File: src/rtl/adc_spi_responder.sv
// SPI responder for the two-frame ADC link: the address frame selects a channel,
// and the data frame returns a 12-bit sample on MISO. All SPI pins are oversampled on clk.
module adc_spi_responder #(
  parameter int SYNC_STAGES = 2,
  parameter int FRAME_BITS  = 16,
  parameter int LEAD_ZEROS  = 5
) (
  input  logic        clk,
  input  logic        rst_n,
  input  logic        SCLK,
  input  logic        SS_n,
  input  logic        MOSI,
  output logic        MISO,
  input  logic [11:0] sample_in,
  output logic [2:0]  ch_addr,
  output logic        addr_valid,
  output logic        data_done,
  output logic        frame_err,
  output logic        busy
);

  localparam int TX_W  = LEAD_ZEROS + 12;
  localparam int CNT_W = $clog2(FRAME_BITS + 2);
  localparam logic [CNT_W-1:0] CNT_FULL = CNT_W'(FRAME_BITS);
  localparam logic [CNT_W-1:0] CNT_SAT  = CNT_W'(FRAME_BITS + 1);

  typedef enum logic [1:0] {IDLE, ADDR, GAP, DATA} state_t;

  state_t state, state_nxt;

  logic [SYNC_STAGES-1:0] sclk_sync, ss_sync, mosi_sync;
  logic                   sclk_d, ss_d;
  logic                   sclk_s, ss_s, mosi_s;
  logic                   sclk_rise, sclk_fall, ss_rise, ss_fall;

  logic [CNT_W-1:0] bit_cnt;
  logic [13:0]      rx_sh;
  logic [TX_W-1:0]  tx_sh;

  logic av_nxt, dd_nxt, fe_nxt, tx_load;

  // Synchronisers reset to the idle bus levels so that leaving reset cannot create an edge.
  always_ff @(posedge clk or negedge rst_n) begin
    if (!rst_n) begin
      sclk_sync <= '1;
      ss_sync   <= '1;
      mosi_sync <= '0;
      sclk_d    <= 1'b1;
      ss_d      <= 1'b1;
    end else begin
      sclk_sync <= {sclk_sync[SYNC_STAGES-2:0], SCLK};
      ss_sync   <= {ss_sync[SYNC_STAGES-2:0], SS_n};
      mosi_sync <= {mosi_sync[SYNC_STAGES-2:0], MOSI};
      sclk_d    <= sclk_s;
      ss_d      <= ss_s;
    end
  end

  assign sclk_s    = sclk_sync[SYNC_STAGES-1];
  assign ss_s      = ss_sync[SYNC_STAGES-1];
  assign mosi_s    = mosi_sync[SYNC_STAGES-1];
  assign sclk_rise =  sclk_s & ~sclk_d;
  assign sclk_fall = ~sclk_s &  sclk_d;
  assign ss_rise   =  ss_s   & ~ss_d;
  assign ss_fall   = ~ss_s   &  ss_d;

  always_ff @(posedge clk or negedge rst_n) begin
    if (!rst_n) state <= IDLE;
    else        state <= state_nxt;
  end

  // Frames are judged only when SS_n rises, by the number of SCLK rises counted.
  always_comb begin
    state_nxt = state;
    av_nxt    = 1'b0;
    dd_nxt    = 1'b0;
    fe_nxt    = 1'b0;
    tx_load   = 1'b0;
    unique case (state)
      IDLE: if (ss_fall) state_nxt = ADDR;
      ADDR: if (ss_rise) begin
        if (bit_cnt == CNT_FULL) begin
          state_nxt = GAP;
          av_nxt    = 1'b1;
        end else begin
          state_nxt = IDLE;
          fe_nxt    = 1'b1;
        end
      end
      GAP: if (ss_fall) begin
        state_nxt = DATA;
        tx_load   = 1'b1;
      end
      DATA: if (ss_rise) begin
        state_nxt = IDLE;
        if (bit_cnt == CNT_FULL) dd_nxt = 1'b1;
        else                     fe_nxt = 1'b1;
      end
      default: state_nxt = IDLE;
    endcase
  end

  // A rise that coincides with the SS_n fall is swallowed by the clear; SS_n high gates all edges.
  always_ff @(posedge clk or negedge rst_n) begin
    if (!rst_n) begin
      bit_cnt <= '0;
    end else if (ss_fall) begin
      bit_cnt <= '0;
    end else if (sclk_rise && !ss_s && bit_cnt != CNT_SAT) begin
      bit_cnt <= bit_cnt + 1'b1;
    end
  end

  // Only the low 14 word bits are kept; the two top bits fall off the end unused.
  always_ff @(posedge clk or negedge rst_n) begin
    if (!rst_n) begin
      rx_sh <= '0;
    end else if (sclk_fall && !ss_s && state == ADDR) begin
      rx_sh <= {rx_sh[12:0], mosi_s};
    end
  end

  always_ff @(posedge clk or negedge rst_n) begin
    if (!rst_n) begin
      tx_sh <= '0;
    end else if (tx_load) begin
      tx_sh <= TX_W'(sample_in);
    end else if (sclk_rise && !ss_s && state == DATA) begin
      tx_sh <= {tx_sh[TX_W-2:0], 1'b0};
    end
  end

  always_ff @(posedge clk or negedge rst_n) begin
    if (!rst_n) begin
      ch_addr    <= '0;
      addr_valid <= 1'b0;
      data_done  <= 1'b0;
      frame_err  <= 1'b0;
    end else begin
      addr_valid <= av_nxt;
      data_done  <= dd_nxt;
      frame_err  <= fe_nxt;
      if (av_nxt) ch_addr <= rx_sh[13:11];
    end
  end

  assign MISO = (state == DATA && !ss_s) ? tx_sh[TX_W-1] : 1'b0;
  assign busy = (state != IDLE);

endmodule

File: config.mk
export PLATFORM = ihp-sg13g2
export DESIGN_NAME = adc_spi_responder
export DESIGN_NICKNAME = d
export VERILOG_FILES = /design/src/rtl/adc_spi_responder.sv
export SDC_FILE = /design/constraint.sdc
export NUM_CORES = 1
export LEC_CHECK = 0
export ABC_AREA = 0
export BUFFER_PORTS_ARGS = -buffer_cell sg13g2_buf_2
export CAP_MARGIN = 40
export CORE_AREA = 20 20 108 111
export CTS_CLUSTER_DIAMETER = 50
export DETAILED_ROUTE_END_ITERATION = 10
export DIE_AREA = 0 0 128 131
export PLACE_DENSITY = 0.73
export SYNTH_ARGS = -nofsm -noshare
export SYNTH_HDL_FRONTEND = slang
export SYNTH_SLANG_ARGS = --single-unit
File: constraint.sdc
create_clock -name clk -period 1.23 [get_ports clk]
set_clock_uncertainty 0.1 [all_clocks]
set_input_delay 0 -clock clk [delete_from_list [all_inputs] [get_ports clk]]
set_output_delay 0 -clock clk [all_outputs]
set_load 0.005 [all_outputs]
File: ihp-sg13g2_excerpts/config.mk
# From ihp-sg13g2/config.mk (excerpt)
# A value set with ?= is a default, which the design's own settings replace.
export DONT_USE_CELLS += \
sg13g2_lgcp_1 \
sg13g2_sighold \
sg13g2_slgcp_1 \
sg13g2_dfrbp_2
export MIN_ROUTING_LAYER    ?= Metal2
export MAX_ROUTING_LAYER    ?= Metal5
File: ihp-sg13g2_excerpts/tech.lef
# From ihp-sg13g2/lef/sg13g2_tech.lef (excerpt)
LAYER Metal1
  TYPE ROUTING ;
  DIRECTION HORIZONTAL ;
  PITCH 0.42 ;
  WIDTH 0.16 ;
END Metal1
LAYER Metal2
  TYPE ROUTING ;
  DIRECTION VERTICAL ;
  PITCH 0.48 ;
  WIDTH 0.20 ;
END Metal2
LAYER Metal3
  TYPE ROUTING ;
  DIRECTION HORIZONTAL ;
  PITCH 0.42 ;
  WIDTH 0.20 ;
END Metal3
LAYER Metal4
  TYPE ROUTING ;
  DIRECTION VERTICAL ;
  PITCH 0.48 ;
  WIDTH 0.20 ;
END Metal4
LAYER Metal5
  TYPE ROUTING ;
  DIRECTION HORIZONTAL ;
  PITCH 0.42 ;
  WIDTH 0.20 ;
END Metal5
# From ihp-sg13g2/lef/sg13g2_stdcell.lef (excerpt)
SITE CoreSite
  CLASS CORE ;
  SIZE 0.48 BY 3.78 ;
END CoreSite
File: ihp-sg13g2_excerpts/setRC.tcl
# From ihp-sg13g2/setRC.tcl (excerpt)
# Resistance in kohm and capacitance in pF, per um of wire. Final timing uses extracted values instead.
set_layer_rc -layer Metal2 -resistance 2.53519E-03 -capacitance 1.69121E-04
set_layer_rc -layer Metal3 -resistance 1.54329E-03 -capacitance 1.82832E-04
set_layer_rc -layer Metal4 -resistance 6.31424E-04 -capacitance 1.66454E-04
set_layer_rc -layer Metal5 -resistance 6.84051E-04 -capacitance 8.57431E-05
set_wire_rc -signal -resistance 2.07259E-03 -capacitance 1.73072E-04
set_wire_rc -clock -resistance 2.48603E-03 -capacitance 1.44812E-04
File: ihp-sg13g2_excerpts/cells.lib
/* Excerpt of the cell library that the flow read, with its values unchanged. It holds, for a
   selection of cell families, the type with the most instances after synthesis of the first run.
   Some cells of the worst setup path after layout of the first run are included. Delay tables are
   given for some arcs of that path, cut to the rows and columns near its slews and loads. Where
   several tables fit an arc's edges, the slowest sets its delay; tables that set no delay on this
   path are left out. Other cells, attributes and tables are omitted. */
/* ihp-sg13g2/lib/sg13g2_stdcell_typ_1p20V_25C.lib */
library (sg13g2_stdcell_typ_1p20V_25C) {
  delay_model : table_lookup;
  capacitive_load_unit (1,pf);
  leakage_power_unit : "1pW";
  time_unit : "1ns";
  voltage_unit : "1V";
  nom_temperature : 25;
  nom_voltage : 1.2;
  operating_conditions (sg13g2_stdcell_typ_1p20V_25C) {
    process : 1;
    temperature : 25;
    voltage : 1.2;
  }
  lu_table_template (TIMING_DELAY_7x7ds1) {
    variable_1 : input_net_transition;
    variable_2 : total_output_net_capacitance;
  }
  cell (sg13g2_buf_2) {
    area : 9.072;
    pin (X) {
      direction : "output";
      function : "A";
      max_capacitance : 0.6;
      timing () {
        related_pin : "A";
        timing_sense : positive_unate;
        timing_type : combinational;
        cell_rise (TIMING_DELAY_7x7ds1) {
          index_1 ("0.0966, 0.174, 0.3294");
          index_2 ("0.0468, 0.078, 0.1296");
          values ( \
            "0.164723, 0.20844, 0.280341", \
            "0.190429, 0.234213, 0.306203", \
            "0.229717, 0.272788, 0.344359" \
          );
        }
      }
    }
    pin (A) {
      direction : "input";
      capacitance : 0.00261926;
    }
  }
  cell (sg13g2_dfrbpq_1) {
    area : 48.9888;
    cell_leakage_power : 510.516;
    pin (Q) {
      direction : "output";
      function : "IQ";
      max_capacitance : 0.3;
      timing () {
        related_pin : "CLK";
        timing_sense : non_unate;
        timing_type : rising_edge;
        cell_rise (TIMING_DELAY_7x7ds1) {
          index_1 ("0.0186, 0.0966, 0.174");
          index_2 ("0.0234, 0.039");
          values ( \
            "0.221556, 0.264872", \
            "0.259702, 0.303134", \
            "0.28525, 0.328671" \
          );
        }
      }
    }
    pin (CLK) {
      direction : "input";
      capacitance : 0.00276968;
    }
    pin (D) {
      direction : "input";
      capacitance : 0.00141962;
    }
    pin (RESET_B) {
      direction : "input";
      capacitance : 0.00508666;
    }
    ff (IQ,IQN) {
      clear : "RESET_B'";
      clocked_on : "CLK";
      next_state : "D";
    }
  }
  cell (sg13g2_mux2_1) {
    area : 18.144;
    cell_leakage_power : 246.339;
    pin (X) {
      direction : "output";
      function : "(!S*A0)+(S*A1)";
      max_capacitance : 0.3;
      timing () {
        related_pin : "S";
        timing_sense : negative_unate;
        timing_type : combinational;
        when : "(A0 * !A1)";
        cell_fall (TIMING_DELAY_7x7ds1) {
          index_1 ("0.0186, 0.0966, 0.174");
          index_2 ("0.001, 0.0234, 0.039");
          values ( \
            "0.138607, 0.204684, 0.240811", \
            "0.171992, 0.237997, 0.274246", \
            "0.193266, 0.259153, 0.295551" \
          );
        }
      }
    }
    pin (A0) {
      direction : "input";
      capacitance : 0.00278055;
    }
    pin (A1) {
      direction : "input";
      capacitance : 0.00288461;
    }
    pin (S) {
      direction : "input";
      capacitance : 0.00505031;
    }
  }
  cell (sg13g2_nand2_1) {
    area : 7.2576;
    cell_leakage_power : 81.2456;
    pin (Y) {
      direction : "output";
      function : "!(A*B)";
      max_capacitance : 0.3;
    }
    pin (A) {
      direction : "input";
      capacitance : 0.00288593;
    }
    pin (B) {
      direction : "input";
      capacitance : 0.00297812;
    }
  }
  cell (sg13g2_nand2b_1) {
    area : 9.072;
    pin (Y) {
      direction : "output";
      function : "!(!A_N*B)";
      max_capacitance : 0.3;
      timing () {
        related_pin : "B";
        timing_sense : negative_unate;
        timing_type : combinational;
        cell_fall (TIMING_DELAY_7x7ds1) {
          index_1 ("0.0966, 0.174, 0.3294");
          index_2 ("0.001, 0.0234, 0.039");
          values ( \
            "0.0611691, 0.167966, 0.232847", \
            "0.0754259, 0.198831, 0.266945", \
            "0.0940075, 0.24977, 0.326231" \
          );
        }
      }
    }
    pin (A_N) {
      direction : "input";
      capacitance : 0.00224218;
    }
    pin (B) {
      direction : "input";
      capacitance : 0.00302537;
    }
  }
  cell (sg13g2_nor3_2) {
    area : 16.3296;
    pin (Y) {
      direction : "output";
      function : "!(A+B+C)";
      max_capacitance : 0.6;
      timing () {
        related_pin : "B";
        timing_sense : negative_unate;
        timing_type : combinational;
        cell_rise (TIMING_DELAY_7x7ds1) {
          index_1 ("0.0186, 0.0966, 0.174");
          index_2 ("0.001, 0.0468");
          values ( \
            "0.0646975, 0.269395", \
            "0.0892436, 0.298488", \
            "0.103805, 0.324675" \
          );
        }
      }
    }
    pin (A) {
      direction : "input";
      capacitance : 0.00575969;
    }
    pin (B) {
      direction : "input";
      capacitance : 0.0057518;
    }
    pin (C) {
      direction : "input";
      capacitance : 0.00557185;
    }
  }
  cell (sg13g2_o21ai_1) {
    area : 9.072;
    cell_leakage_power : 126.64;
    pin (Y) {
      direction : "output";
      function : "!((A1+A2)*B1)";
      max_capacitance : 0.3;
    }
    pin (A1) {
      direction : "input";
      capacitance : 0.00337155;
    }
    pin (A2) {
      direction : "input";
      capacitance : 0.0033406;
    }
    pin (B1) {
      direction : "input";
      capacitance : 0.00320963;
    }
  }
}
# ---- The excerpt's cells in the synthesized netlist of the first run
# cell_type count total_area_um2
set synth_cell_usage {}
lappend synth_cell_usage {dfrbpq_1 52 2547.4}
lappend synth_cell_usage {mux2_1 18 326.6}
lappend synth_cell_usage {o21ai_1 18 163.3}
lappend synth_cell_usage {nand2_1 18 130.6}
lappend synth_cell_usage {buf_2 4 36.3}
lappend synth_cell_usage {nand2b_1 3 27.2}
lappend synth_cell_usage {nor3_2 1 16.3}
lappend synth_cell_usage {{other types (23)} 59 563.9}
lappend synth_cell_usage {{all cells} 173 3811.6}

# ---- Slew, load and delay along the final worst setup path of the first run
# Extracted parasitics: loads include the wires, and delays are computed at the effective capacitance, not at the whole load.
dict set report layout_launch {
  path_kind {flip-flop to flip-flop}
  launch_clk_at_ns 0.2317
}
# cell_type pins edges wire_delay_in_ns input_transition_ns fanout load_pF cell_delay_ns out_arrival_ns
set layout_arcs {}
lappend layout_arcs {dfrbpq_1 CLK->Q rise->rise 0.0000 0.0474 7 0.0276 0.2469 0.4786}
lappend layout_arcs {nand2b_1 B->Y rise->fall 0.0003 0.1176 2 0.0107 0.1132 0.5920}
lappend layout_arcs {nor3_2 B->Y fall->rise 0.0001 0.0818 4 0.0187 0.1650 0.7571}
lappend layout_arcs {buf_2 A->X rise->rise 0.0003 0.1511 8 0.0484 0.1846 0.9420}
lappend layout_arcs {mux2_1 S->X rise->fall 0.0007 0.1061 1 0.0043 0.1844 1.1271}
dict set report layout_capture {
  t_arrival_ns 1.1271
  required_ns 1.2498
  path_slack_ns 0.1227
}

==> impl_metrics.prom, run 1 <==
# TYPE chip_impl_metric gauge
chip_impl_info{name="outcome",value="finished clean"} 1
chip_impl_metric{name="initial_antenna_violation_count",unit=""} 0
chip_impl_metric{name="post_synth.cell_area_avg",unit="um2"} 22.03
chip_impl_metric{name="grt_first_pass_wirelength",unit="mm"} 8.712
chip_impl_metric{name="slew_headroom",unit=""} 0.9233
chip_impl_metric{name="seq_power_share",unit=""} 0.750
chip_impl_metric{name="synth_cell_type_count",unit=""} 30
chip_impl_metric{name="coreArea",unit="mm2"} 0.007637
chip_impl_metric{name="ant_nets",unit=""} 0
chip_impl_info{name="post-synth-top-count-cell",value="dfrbpq_1"} 1
chip_impl_info{name="netlist.top_cell.by_area",value="dfrbpq_1"} 1
chip_impl_metric{name="fp.dieArea",unit="mm2"} 0.01677
chip_impl_metric{name="tritoncts_num_sinks",unit=""} 52
chip_impl_metric{name="grt_overflow_total",unit=""} 0
chip_impl_metric{name="yosys_warnings",unit=""} 1
chip_impl_metric{name="clk_latency",unit="ns"} 0.23
chip_impl_metric{name="max_slew.worst_pin.slew",unit="ns"} 0.1922
chip_impl_metric{name="drt-vias-per-instance",unit=""} 5.639
chip_impl_metric{name="p_sw_frac",unit=""} 0.1398
chip_impl_metric{name="drv_fanout",unit=""} 0
chip_impl_metric{name="remaining_drc_errors",unit=""} 0
chip_impl_metric{name="boundaryPins",unit=""} 25
chip_impl_metric{name="final-hold-violation-count",unit=""} 0
chip_impl_metric{name="fin_util",unit=""} 0.5971
chip_impl_metric{name="drt_pass1_iterations",unit=""} 4
chip_impl_metric{name="drv_cap",unit=""} 0
chip_impl_info{name="hp-class",value="flop to flop"} 1
chip_impl_metric{name="netlist_area",unit="mm2"} 0.003812
chip_impl_metric{name="synth-seq-area-share",unit=""} 0.6683
chip_impl_info{name="yosys_most_used_dff",value="dfrbpq_1"} 1
chip_impl_info{name="timing.critical_path.to_type",value="flop"} 1
chip_impl_metric{name="ctsLongestPathBuffers",unit=""} 2
chip_impl_metric{name="dpl.hpwl",unit="mm"} 3.971
chip_impl_metric{name="power.switching",unit="mW"} 0.4439
chip_impl_metric{name="drive_above_1_share",unit=""} 0.1950
chip_impl_metric{name="clk_pin_slew",unit="ns"} 0.05
chip_impl_metric{name="reg2reg_slack",unit="ns"} 0.12
chip_impl_metric{name="routed-via-count",unit=""} 1359
chip_impl_metric{name="cts_made_buffers",unit=""} 9
chip_impl_metric{name="power.total",unit="mW"} 3.174
chip_impl_info{name="crit_path_start_kind",value="flop"} 1
chip_impl_metric{name="ratio_of_final_minimum_period_to_clock_period",unit=""} 0.9002
chip_impl_info{name="reg2reg_capture_point",value="rx_sh[2]"} 1
chip_impl_info{name="critPathKind",value="flop to flop"} 1
chip_impl_metric{name="insertedDiodeCount",unit=""} 0
chip_impl_metric{name="fin_nets",unit=""} 256
chip_impl_metric{name="via_count_of_the_first_global_routing_pass",unit=""} 1460
chip_impl_metric{name="die_h",unit="um"} 131
chip_impl_info{name="rsz0062_at_grt",value="no"} 1
chip_impl_metric{name="worst-endpoint-arrival",unit="ns"} 1.13
chip_impl_metric{name="post_cts_resize_count",unit=""} 0
chip_impl_metric{name="critical_path_peak_fanout",unit=""} 8
chip_impl_metric{name="ir_drop",unit="uV"} 3677
chip_impl_metric{name="port_buffers",unit=""} 24
chip_impl_metric{name="cellPowerDensity",unit="mW/mm2"} 696.1
chip_impl_metric{name="initial_utilization",unit=""} 0.4992
chip_impl_metric{name="final.setup.tns",unit="ns"} 0
chip_impl_info{name="clock-root-buffer",value="buf_4"} 1
chip_impl_metric{name="synthesis.instances",unit=""} 173
chip_impl_metric{name="total_wirelength",unit="mm"} 5.402
chip_impl_metric{name="route.detailed.wl_per_inst",unit="um"} 22.41
chip_impl_info{name="setup.worst_path.end",value="rx_sh[2]"} 1
chip_impl_metric{name="pin_count_of_the_biggest_net_entering_global_routing",unit=""} 9
chip_impl_metric{name="dr.first_iter.drc_count",unit=""} 44
chip_impl_info{name="tritoncts_clock_tree",value="built"} 1
chip_impl_info{name="min-delay-start",value="mosi_sync[0]"} 1
chip_impl_metric{name="mappedNetlistNets",unit=""} 190
chip_impl_metric{name="p_clk_frac",unit=""} 0.198
chip_impl_metric{name="crit_required",unit="ns"} 1.25
chip_impl_info{name="synth_top_cells_by_count",value="52 x dfrbpq_1, 18 x mux2_1, 18 x nand2_1, 18 x o21ai_1, 14 x inv_1"} 1
chip_impl_metric{name="gp_congestion",unit=""} 0.5287
chip_impl_metric{name="cts_htree_levels",unit=""} 3
chip_impl_metric{name="power_report.internal_total",unit="mW"} 2.730
chip_impl_metric{name="yosysTopAreaCellShare",unit=""} 0.6683
chip_impl_metric{name="fmax",unit="MHz"} 903.1
chip_impl_metric{name="min_period",unit="ns"} 1.107
chip_impl_info{name="worst_setup_path_startpoint",value="state[0]"} 1
chip_impl_metric{name="synthToLayoutAreaGrowth",unit="%"} 19.61
chip_impl_metric{name="num-fill-cells",unit=""} 376
chip_impl_metric{name="setup_failing_eps_final",unit=""} 0
chip_impl_info{name="top_post_synthesis_cells_by_area",value="dfrbpq_1 67%, mux2_1 8.6%, o21ai_1 4.3%"} 1
chip_impl_info{name="regToRegStartpoint",value="state[0]"} 1
chip_impl_metric{name="worst_r2r_path_depth",unit=""} 4
chip_impl_metric{name="tap_cells",unit=""} 0
chip_impl_metric{name="leakagePower",unit="nW"} 225.3
chip_impl_metric{name="maxSlewViolCount",unit=""} 0
chip_impl_metric{name="placement_rows",unit=""} 23
chip_impl_metric{name="power_frac_comb",unit=""} 0.052
chip_impl_metric{name="ys_ff_latch",unit=""} 52
chip_impl_metric{name="die_w",unit="um"} 128
chip_impl_metric{name="overall_routing_resource_usage",unit=""} 0.04764
==> per-layer routing <==
metal / wire length, um / GRT usage
Metal2: 2898 / 0.1155
Metal3: 2493 / 0.07844
Metal4: 11 / 0.0002730
Metal5: 0 / 0
==> power by group through the flow <==
stage	clock network (mW)	registers [mW]	logic (mW)
6_report	0.629	2.38	0.163
5_1_grt	0.719	2.39	0.179
4_1_cts	0.653	2.38	0.165
3_5_place_dp	0	2.41	0.134
3_3_place_gp	0	2.41	0.131
2_1_floorplan	0	2.40	0.0761
==> per-stage QoR <==
stage | worst slack (ns) | cell area (um2) | hold slack (ns) | cells
2_1_floorplan | 0.2013 | 3812 | -0.06777 | 173
3_5_place_dp | 0.1273 | 4146 | -0.008844 | 212
3_3_place_gp | 0.1652 | 4146 | -0.008293 | 212
4_1_cts | 0.1207 | 4560 | 0.1024 | 241
6_report | 0.1227 | 4560 | 0.1007 | 241
5_1_grt | 0.05848 | 4560 | 0.1035 | 241
==> critical path, stage by stage (launching register included) <==
cell	delay, ns
dfrbpq_1	0.25
nand2b_1	0.11
nor3_2	0.16
buf_2	0.18
mux2_1	0.18
==> cell families (layout without fill, tap and decap cells) <==
group | Yosys count | count (layout) | share of synthesized area
AO/OA/AOI/OAI | 31 | 31 | 0.07986
multiplexers | 18 | 18 | 0.08568
flip-flops | 52 | 52 | 0.6683
buffers and inverters | 22 | 90 | 0.04237
XOR/XNOR | 3 | 3 | 0.01142
AND/OR/NAND/NOR | 47 | 47 | 0.1123
==> sequential cells by signal, indices dropped and copies added, names as in the netlist <==
signal / flops
tx_sh: 17
rx_sh: 14
bit_cnt: 5
ch_addr: 3
mosi_sync: 2
sclk_sync: 2
ss_sync: 2
state: 2
addr_valid: 1
data_done: 1
frame_err: 1
sclk_d: 1
ss_d: 1
==> layout make-up <==
type / count / area [um2] / share of cell area
Clock inverter: 4 / 21.77 / 0.004775
Inverter: 16 / 94.35 / 0.02069
Clock buffer: 9 / 130.6 / 0.02865
Timing Repair Buffer: 61 / 662.3 / 0.1452
Multi-Input combinational cell: 99 / 1103 / 0.2419
Sequential cell: 52 / 2547 / 0.5587
==> worst min path at each step <==
stage                     cells past startpoint  slack, ns           end
final                                         0       0.10  mosi_sync[1]
after floorplan                               0      -0.07  mosi_sync[0]
after global routing                          2       0.10  mosi_sync[0]
after CTS                                     0       0.10  mosi_sync[1]
after detailed placement                      1     -0.009  mosi_sync[0]
after global placement                        1     -0.008  mosi_sync[0]
==> repair_timing <==
| item | in CTS | in global routing |
|---|---|---|
| setup endpoints to repair | 0 | 0 |
| setup buffers | 0 | 0 |
| hold buffers | 16 | 0 |
| endpoints found under the hold margin | 18 | 0 |
==> cells in the final DEF (no fill, tap or decap), types with 3 or more instances in the layout <==
cell	Yosys	layout
dfrbpq_1	52	52
buf_4	0	10
dlygate4sd3_1	0	16
nor3_1	4	4
buf_2	4	28
nor2_1	4	4
inv_1	14	18
a22oi_1	11	11
nor2b_1	3	3
mux2_1	18	18
xnor2_1	3	3
nand2_1	18	18
o21ai_1	18	18
nand2b_1	3	3
buf_1	1	15
Power figures use the tool's default switching activity.
==> run 2: changes to the inputs <==
--- a/config.mk
+++ b/config.mk
@@ -8,11 +8,11 @@
 export ABC_AREA = 0
 export BUFFER_PORTS_ARGS = -buffer_cell sg13g2_buf_2
 export CAP_MARGIN = 40
-export CORE_AREA = 20 20 108 111
+export CORE_AREA = 20 20 109 112
 export CTS_CLUSTER_DIAMETER = 50
 export DETAILED_ROUTE_END_ITERATION = 10
-export DIE_AREA = 0 0 128 131
-export PLACE_DENSITY = 0.73
+export DIE_AREA = 0 0 129 132
+export PLACE_DENSITY = 0.72
 export SYNTH_ARGS = -nofsm -noshare
 export SYNTH_HDL_FRONTEND = slang
 export SYNTH_SLANG_ARGS = --single-unit
==> constraint.sdc (replaced) <==
create_clock -name clk -period 1.4 [get_ports clk]
set_clock_uncertainty 0.1 [all_clocks]
set_input_delay 0 -clock clk [delete_from_list [all_inputs] [get_ports clk]]
set_output_delay 0 -clock clk [all_outputs]
set_load 0.005 [all_outputs]
==> run 2 against run 1 <==
Net effect:
- clock-buffer cell count unchanged
- global-route usage shrank 0.22 points
- sequential power shrank 12%
- critical path type unchanged
- wire length fell by 2.0%
==> impl_metrics.prom, run 2 (synthesis gave the netlist of run 1 again) <==
# TYPE chip_impl_metric gauge
chip_impl_metric{name="leakagePower",unit="nW"} 235.2
chip_impl_metric{name="power_report.internal_total",unit="mW"} 2.398
chip_impl_info{name="layout_commonest_cell",value="dfrbpq_1"} 1
chip_impl_metric{name="placed_cell_area",unit="mm2"} 0.004090
chip_impl_metric{name="critical_path_peak_fanout",unit=""} 8
chip_impl_info{name="tritoncts_clock_tree",value="built"} 1
chip_impl_metric{name="placement_rows",unit=""} 23
chip_impl_info{name="setup.worst_path.end",value="tx_sh[5]"} 1
chip_impl_metric{name="dpl.hpwl",unit="mm"} 3.941
chip_impl_metric{name="total_placed_cells_including_tap_cells",unit=""} 208
chip_impl_metric{name="routed-via-count",unit=""} 1350
chip_impl_info{name="reg2reg_capture_point",value="tx_sh[5]"} 1
chip_impl_metric{name="min_period",unit="ns"} 1.237
chip_impl_metric{name="worst_r2r_path_depth",unit=""} 5
chip_impl_metric{name="dr.first_iter.drc_count",unit=""} 60
chip_impl_metric{name="drt-vias-per-instance",unit=""} 5.696
chip_impl_metric{name="power_frac_comb",unit=""} 0.052
chip_impl_metric{name="boundaryPins",unit=""} 25
chip_impl_info{name="regToRegStartpoint",value="ss_sync[1]"} 1
chip_impl_metric{name="worstPathBufferInverterCount",unit=""} 1
chip_impl_metric{name="drt_pass1_iterations",unit=""} 4
chip_impl_metric{name="largest_register_ff_count",unit=""} 17
chip_impl_metric{name="finish.instance_area",unit="mm2"} 0.004503
chip_impl_metric{name="post_cts_hold_buffer_count",unit=""} 16
chip_impl_metric{name="overall_routing_resource_usage",unit=""} 0.04545
chip_impl_info{name="crit_path_start_kind",value="flop"} 1
chip_impl_info{name="critical-path-slowest-cell",value="dfrbpq_1"} 1
chip_impl_metric{name="drv_cap",unit=""} 0
chip_impl_metric{name="power.switching",unit="mW"} 0.3780
chip_impl_metric{name="fp.dieArea",unit="mm2"} 0.01703
chip_impl_metric{name="final.setup.tns",unit="ns"} 0
chip_impl_metric{name="crit_path_max_incr_delay",unit="ns"} 0.24
chip_impl_metric{name="ratio_of_final_minimum_period_to_clock_period",unit=""} 0.8833
chip_impl_metric{name="ctsLongestPathBuffers",unit=""} 2
chip_impl_metric{name="insertedDiodeCount",unit=""} 0
chip_impl_metric{name="remaining_drc_errors",unit=""} 0
chip_impl_info{name="registers.top_by_ff_count",value="tx_sh"} 1
chip_impl_metric{name="critical_path_depth",unit=""} 5
chip_impl_metric{name="setup_failing_eps_final",unit=""} 0
chip_impl_info{name="worst_setup_path_startpoint",value="ss_sync[1]"} 1
chip_impl_metric{name="total_wirelength",unit="mm"} 5.292
chip_impl_info{name="critPathTopFamily",value="simple AND/OR/NAND/NOR gates"} 1
chip_impl_metric{name="fmax",unit="MHz"} 808.7
chip_impl_info{name="critPathKind",value="flop to flop"} 1
chip_impl_metric{name="tap_cells",unit=""} 0
chip_impl_metric{name="drv_fanout",unit=""} 0
chip_impl_metric{name="seq_power_share",unit=""} 0.754
chip_impl_metric{name="die_w",unit="um"} 129
chip_impl_metric{name="tritoncts_num_sinks",unit=""} 52
chip_impl_metric{name="p_sw_frac",unit=""} 0.1362
chip_impl_metric{name="clk_pin_slew",unit="ns"} 0.05
chip_impl_metric{name="fin_util",unit=""} 0.5833
chip_impl_info{name="layout_top_registers",value="tx_sh: 17 flops, rx_sh: 14 flops, bit_cnt: 5 flops"} 1
chip_impl_metric{name="final-hold-violation-count",unit=""} 0
chip_impl_metric{name="slew_headroom",unit=""} 0.9031
chip_impl_info{name="timing.critical_path.to_type",value="flop"} 1
chip_impl_metric{name="synthToLayoutAreaGrowth",unit="%"} 18.13
chip_impl_metric{name="grt_overflow_total",unit=""} 0
chip_impl_info{name="clock-root-buffer",value="buf_4"} 1
chip_impl_metric{name="post-cts-setup-buffer-count",unit=""} 0
chip_impl_metric{name="post_cts_resize_count",unit=""} 0
chip_impl_metric{name="p_clk_frac",unit=""} 0.194
chip_impl_metric{name="finalHoldWorstSlack",unit="ns"} 0.09449
chip_impl_metric{name="fin_nets",unit=""} 252
chip_impl_metric{name="ant_nets",unit=""} 0
chip_impl_metric{name="reg2reg_slack",unit="ns"} 0.16
chip_impl_metric{name="clk_latency",unit="ns"} 0.23
chip_impl_metric{name="ir_drop",unit="uV"} 3125
chip_impl_metric{name="pin_count_of_the_biggest_net_entering_global_routing",unit=""} 9
chip_impl_metric{name="gp_congestion",unit=""} 0.5156
chip_impl_metric{name="timing.final.ws_setup",unit="ns"} 0.1634
chip_impl_metric{name="cellPowerDensity",unit="mW/mm2"} 616.4
chip_impl_metric{name="port_buffers",unit=""} 24
chip_impl_metric{name="post_layout_nonfiller_instances",unit=""} 237
chip_impl_metric{name="cts_htree_levels",unit=""} 3
chip_impl_metric{name="maxSlewViolCount",unit=""} 0
chip_impl_info{name="rsz0062_at_grt",value="no"} 1
chip_impl_metric{name="coreArea",unit="mm2"} 0.007720
chip_impl_metric{name="initial_antenna_violation_count",unit=""} 0
chip_impl_metric{name="die_h",unit="um"} 132
chip_impl_info{name="path_cells",value="nor2b_2 > nand2_2 > nand2b_1 > buf_1 > o21ai_1"} 1
chip_impl_metric{name="dp_worst_setup_slack",unit="ns"} 0.1753
chip_impl_metric{name="max_slew.worst_pin.slew",unit="ns"} 0.2429
chip_impl_metric{name="initial_utilization",unit=""} 0.4938
chip_impl_info{name="hp-class",value="flop to flop"} 1
chip_impl_metric{name="worst-endpoint-arrival",unit="ns"} 1.24
chip_impl_info{name="outcome",value="finished clean"} 1
chip_impl_metric{name="power.total",unit="mW"} 2.776
chip_impl_metric{name="grt_first_pass_wirelength",unit="mm"} 8.481
chip_impl_metric{name="route.detailed.wl_per_inst",unit="um"} 22.33
chip_impl_metric{name="cts_made_buffers",unit=""} 9
chip_impl_metric{name="via_count_of_the_first_global_routing_pass",unit=""} 1409
chip_impl_info{name="most-common-layout-cells",value="52 x dfrbpq_1, 26 x buf_2"} 1
chip_impl_metric{name="crit_required",unit="ns"} 1.40
chip_impl_metric{name="drive_above_1_share",unit=""} 0.1814
[run 2: layout make-up]
class,count,area (um2)
Fill cell,366,3217
Sequential cell,52,2547
Multi-Input combinational cell,99,1103
Timing Repair Buffer,57,606.0
Clock buffer,9,130.6
Inverter,16,94.35
Clock inverter,4,21.77
[run 2: worst min-delay path by stage]
stage | from | slack [ns] | to | depth (start not counted)
after floorplan | MOSI | -0.07 | mosi_sync[0] | 0
after global placement | MOSI | -0.007 | mosi_sync[0] | 1
after detailed placement | MOSI | -0.009 | mosi_sync[0] | 1
after CTS | mosi_sync[0] | 0.1 | mosi_sync[1] | 0
after global routing | mosi_sync[0] | 0.10 | mosi_sync[1] | 0
final | mosi_sync[0] | 0.09 | mosi_sync[1] | 0
[run 2: power groups by stage]
stage	registers [mW]	clock network, mW	logic [mW]
2_1_floorplan	2.11	0	0.0669
3_3_place_gp	2.12	0	0.113
3_5_place_dp	2.12	0	0.115
4_1_cts	2.09	0.562	0.144
5_1_grt	2.10	0.612	0.155
6_report	2.09	0.539	0.143
[run 2: routing by layer]
metal	vias to the layer above	wire [um]	global-route usage
Metal4	0	68	0
Metal1	759	-	-
Metal3	8	2343	0.06953
Metal5	-	0	0
Metal2	583	2880	0.1169
==> run 3: changes to the inputs <==
--- a/config.mk
+++ b/config.mk
@@ -5,13 +5,13 @@
 export SDC_FILE = /design/constraint.sdc
 export NUM_CORES = 1
 export LEC_CHECK = 0
-export ABC_AREA = 0
+export ABC_AREA = 1
 export BUFFER_PORTS_ARGS = -buffer_cell sg13g2_buf_2
 export CAP_MARGIN = 40
-export CORE_AREA = 20 20 109 112
+export CORE_AREA = 20 20 110 113
 export CTS_CLUSTER_DIAMETER = 50
 export DETAILED_ROUTE_END_ITERATION = 10
-export DIE_AREA = 0 0 129 132
+export DIE_AREA = 0 0 130 133
 export PLACE_DENSITY = 0.72
 export SYNTH_ARGS = -nofsm -noshare
 export SYNTH_HDL_FRONTEND = slang
==> run 3 against run 2 <==
Net effect:
- final cell count up 20%
- critical path depth is the same
- combinational power up 36%
- critical path type unchanged
==> impl_metrics.prom, run 3 <==
# TYPE chip_impl_metric gauge
chip_impl_info{name="outcome",value="finished clean"} 1
chip_impl_metric{name="final.setup.tns",unit="ns"} 0
chip_impl_info{name="most-common-layout-cells",value="52 x dfrbpq_1, 41 x inv_1, 33 x o21ai_1, 32 x nand2_1, 25 x buf_2"} 1
chip_impl_info{name="yosys_most_used_dff",value="dfrbpq_1"} 1
chip_impl_metric{name="hold_depth",unit=""} 0
chip_impl_metric{name="total_wirelength",unit="mm"} 5.815
chip_impl_metric{name="leakagePower",unit="nW"} 229.2
chip_impl_metric{name="synth_compound_area_frac",unit=""} 0.1222
chip_impl_metric{name="post_synth.cell_area_avg",unit="um2"} 17.94
chip_impl_metric{name="ant_nets",unit=""} 0
chip_impl_info{name="layout_top_registers",value="tx_sh: 17 flops, rx_sh: 14 flops, bit_cnt: 5 flops"} 1
chip_impl_metric{name="die_h",unit="um"} 133
chip_impl_metric{name="clk_pin_slew",unit="ns"} 0.05
chip_impl_metric{name="min_period",unit="ns"} 1.232
chip_impl_metric{name="die_w",unit="um"} 130
chip_impl_metric{name="tritoncts_num_sinks",unit=""} 52
chip_impl_info{name="post-synth-top-count-cell",value="dfrbpq_1"} 1
chip_impl_metric{name="drt_pass1_iterations",unit=""} 4
chip_impl_metric{name="pin_count_of_the_biggest_net_entering_global_routing",unit=""} 9
chip_impl_metric{name="synth_cell_type_count",unit=""} 22
chip_impl_metric{name="placement_rows",unit=""} 23
chip_impl_metric{name="netlist_area",unit="mm2"} 0.003946
chip_impl_metric{name="gp_congestion",unit=""} 0.5161
chip_impl_info{name="critPathTopFamily",value="simple AND/OR/NAND/NOR gates"} 1
chip_impl_info{name="layout_commonest_cell",value="dfrbpq_1"} 1
chip_impl_metric{name="worst-endpoint-arrival",unit="ns"} 1.22
chip_impl_metric{name="drt-vias-per-instance",unit=""} 5.589
chip_impl_metric{name="grt_overflow_total",unit=""} 0
chip_impl_info{name="clock-root-buffer",value="buf_4"} 1
chip_impl_metric{name="slew_headroom",unit=""} 0.8997
chip_impl_metric{name="synthesis.instances",unit=""} 220
chip_impl_info{name="netlist.top_cell.by_area",value="dfrbpq_1"} 1
chip_impl_metric{name="yosys_warnings",unit=""} 1
chip_impl_info{name="registers.top_by_ff_count",value="tx_sh"} 1
chip_impl_metric{name="drive_above_1_share",unit=""} 0.1649
chip_impl_metric{name="crit_required",unit="ns"} 1.39
chip_impl_metric{name="grt_first_pass_wirelength",unit="mm"} 9.640
chip_impl_metric{name="dr.first_iter.drc_count",unit=""} 37
chip_impl_metric{name="routed-via-count",unit=""} 1593
chip_impl_info{name="top_post_synthesis_cells_by_area",value="dfrbpq_1 65%, o21ai_1 7.6%, nand2_1 5.9%"} 1
chip_impl_metric{name="insertedDiodeCount",unit=""} 0
chip_impl_info{name="dominant_combinational_cell_family_by_area_after_synthesis",value="simple AND/OR/NAND/NOR gates"} 1
chip_impl_metric{name="drv_fanout",unit=""} 0
chip_impl_metric{name="register_area",unit="mm2"} 0.002547
chip_impl_metric{name="mappedNetlistNets",unit=""} 237
chip_impl_metric{name="num-fill-cells",unit=""} 391
chip_impl_metric{name="largest_register_ff_count",unit=""} 17
chip_impl_metric{name="fmax",unit="MHz"} 811.8
chip_impl_metric{name="fin_util",unit=""} 0.5936
chip_impl_metric{name="dpl.hpwl",unit="mm"} 4.123
chip_impl_metric{name="crit_path_max_incr_delay",unit="ns"} 0.27
chip_impl_metric{name="drv_cap",unit=""} 0
chip_impl_info{name="regToRegStartpoint",value="ss_sync[1]"} 1
chip_impl_metric{name="synth.mux.area_fraction",unit=""} 0
chip_impl_metric{name="boundaryPins",unit=""} 25
chip_impl_info{name="rsz0062_at_grt",value="no"} 1
chip_impl_metric{name="final-hold-violation-count",unit=""} 0
chip_impl_metric{name="yosysTopAreaCellShare",unit=""} 0.6456
chip_impl_info{name="timing.hold.worst_endpoint",value="ss_sync[1]"} 1
chip_impl_metric{name="cellPowerDensity",unit="mW/mm2"} 634.4
chip_impl_metric{name="yosys.area_share.xor_xnor",unit=""} 0.003679
chip_impl_metric{name="tap_cells",unit=""} 0
chip_impl_metric{name="post_cts_resize_count",unit=""} 0
chip_impl_info{name="critPathKind",value="flop to flop"} 1
chip_impl_metric{name="synthSimpleGateAreaFrac",unit=""} 0.1458
chip_impl_metric{name="ctsLongestPathBuffers",unit=""} 2
chip_impl_info{name="reg2reg_capture_point",value="tx_sh[8]"} 1
chip_impl_info{name="min-delay-start",value="ss_sync[0]"} 1
chip_impl_metric{name="route.detailed.wl_per_inst",unit="um"} 20.40
chip_impl_info{name="timing.critical_path.to_type",value="flop"} 1
chip_impl_metric{name="ir_drop",unit="uV"} 5561
chip_impl_metric{name="port_buffers",unit=""} 24
chip_impl_metric{name="reg2reg_slack",unit="ns"} 0.17
chip_impl_info{name="hp-class",value="flop to flop"} 1
chip_impl_metric{name="overall_routing_resource_usage",unit=""} 0.04970
chip_impl_metric{name="initial_antenna_violation_count",unit=""} 0
chip_impl_metric{name="coreArea",unit="mm2"} 0.007804
chip_impl_metric{name="post-cts-setup-buffer-count",unit=""} 0
chip_impl_metric{name="setup_failing_eps_final",unit=""} 0
chip_impl_info{name="synth_top_cells_by_count",value="52 x dfrbpq_1, 37 x inv_1, 33 x o21ai_1"} 1
chip_impl_metric{name="worstPathBufferInverterCount",unit=""} 1
chip_impl_metric{name="max_slew.worst_pin.slew",unit="ns"} 0.2515
chip_impl_metric{name="critical_path_peak_fanout",unit=""} 8
chip_impl_info{name="path_cells",value="nand3b_1 > nor2_2 > buf_1 > a22oi_1 > o21ai_1"} 1
chip_impl_metric{name="synth-seq-area-share",unit=""} 0.6456
chip_impl_metric{name="synthToLayoutAreaGrowth",unit="%"} 17.38
chip_impl_metric{name="ratio_of_final_minimum_period_to_clock_period",unit=""} 0.8799
chip_impl_info{name="crit_path_start_kind",value="flop"} 1
chip_impl_info{name="critical-path-slowest-cell",value="dfrbpq_1"} 1
chip_impl_metric{name="remaining_drc_errors",unit=""} 0
chip_impl_metric{name="worst_r2r_path_depth",unit=""} 5
chip_impl_metric{name="ys_ff_latch",unit=""} 52
chip_impl_metric{name="multi_input_comb_area",unit="mm2"} 0.001072
chip_impl_metric{name="fin_nets",unit=""} 300
chip_impl_metric{name="maxSlewViolCount",unit=""} 0
chip_impl_metric{name="via_count_of_the_first_global_routing_pass",unit=""} 1692
chip_impl_metric{name="cts_htree_levels",unit=""} 3
chip_impl_info{name="tritoncts_clock_tree",value="built"} 1
chip_impl_metric{name="cts_made_buffers",unit=""} 9
chip_impl_metric{name="fp.dieArea",unit="mm2"} 0.01729
chip_impl_metric{name="clk_latency",unit="ns"} 0.23
chip_impl_metric{name="initial_utilization",unit=""} 0.5057
[run 3: cell count changes after synthesis, moves of 4 or more]
cell / delta
inv_1: +23
nor2_2: +4
mux2_1: -18
nand2_1: +14
nor2_1: +8
nand3_1: +8
a21oi_1: +6
o21ai_1: +15
[run 3: kinds of logic (layout without fill, tap and decap cells)]
kind of cell,Yosys count,after routing
flip-flops,52,52
buffers and inverters,47,112
AO/OA/AOI/OAI,51,51
XOR/XNOR,1,1
AND/OR/NAND/NOR,69,69
[run 3: worst max-delay path by stage]
stage / start / end / slack (ns) / depth (start not counted)
after global routing: ss_sync[1] / tx_sh[8] / 0.09 / 5
after floorplan: ss_sync[1] / tx_sh[10] / 0.45 / 8
after detailed placement: ss_sync[1] / tx_sh[2] / 0.20 / 6
after CTS: ss_sync[1] / tx_sh[4] / 0.18 / 6
after global placement: state[0] / rx_sh[3] / 0.28 / 6
final: ss_sync[1] / tx_sh[8] / 0.17 / 5
[run 3: area by class of cell]
class	count	share of cell area
clock buffer	9	0.02820
inverter	41	0.05210
clock inverter	4	0.004700
multi-input combinational	121	0.2315
timing repair buffer	58	0.1336
sequential	52	0.5499
[run 3: where the power goes]
group | internal [mW] | switching [mW] | total (mW)
clock network | 0.246 | 0.308 | 0.554
logic | 0.0918 | 0.102 | 0.194
registers | 2.15 | 0.0428 | 2.19
[run 3: per-stage QoR]
step           worst slack [ns]  hold slack, ns  power [mW]  area (um2)  std cells
4_1_cts                  0.1809         0.09790       2.956        4632        285
5_1_grt                 0.09184          0.1005       3.036        4632        285
3_3_place_gp             0.2818       -0.008805       2.373        4218        256
6_report                 0.1682         0.09652       2.938        4632        285
2_1_floorplan            0.4528        -0.06777       2.308        3946        220
3_5_place_dp             0.2003       -0.008310       2.385        4218        256
[run 3: routing by layer]
metal,wire length [um],global-route usage,share of wire
Metal5,0,0,0
Metal4,106,0,0.018
Metal3,2682,0.07916,0.46
Metal2,3025,0.1262,0.52
[run 3: repair_timing]
item	CTS	global route
endpoints found under the hold margin	19	0
endpoints found under the setup margin	0	0
hold buffers	16	0
[run 3: worst register-to-register path, stage by stage, from the launching register on]
cell and delay (ns):
dfrbpq_1 0.27, nand3b_1 0.18, nor2_2 0.18, buf_1 0.20, a22oi_1 0.11, o21ai_1 0.07
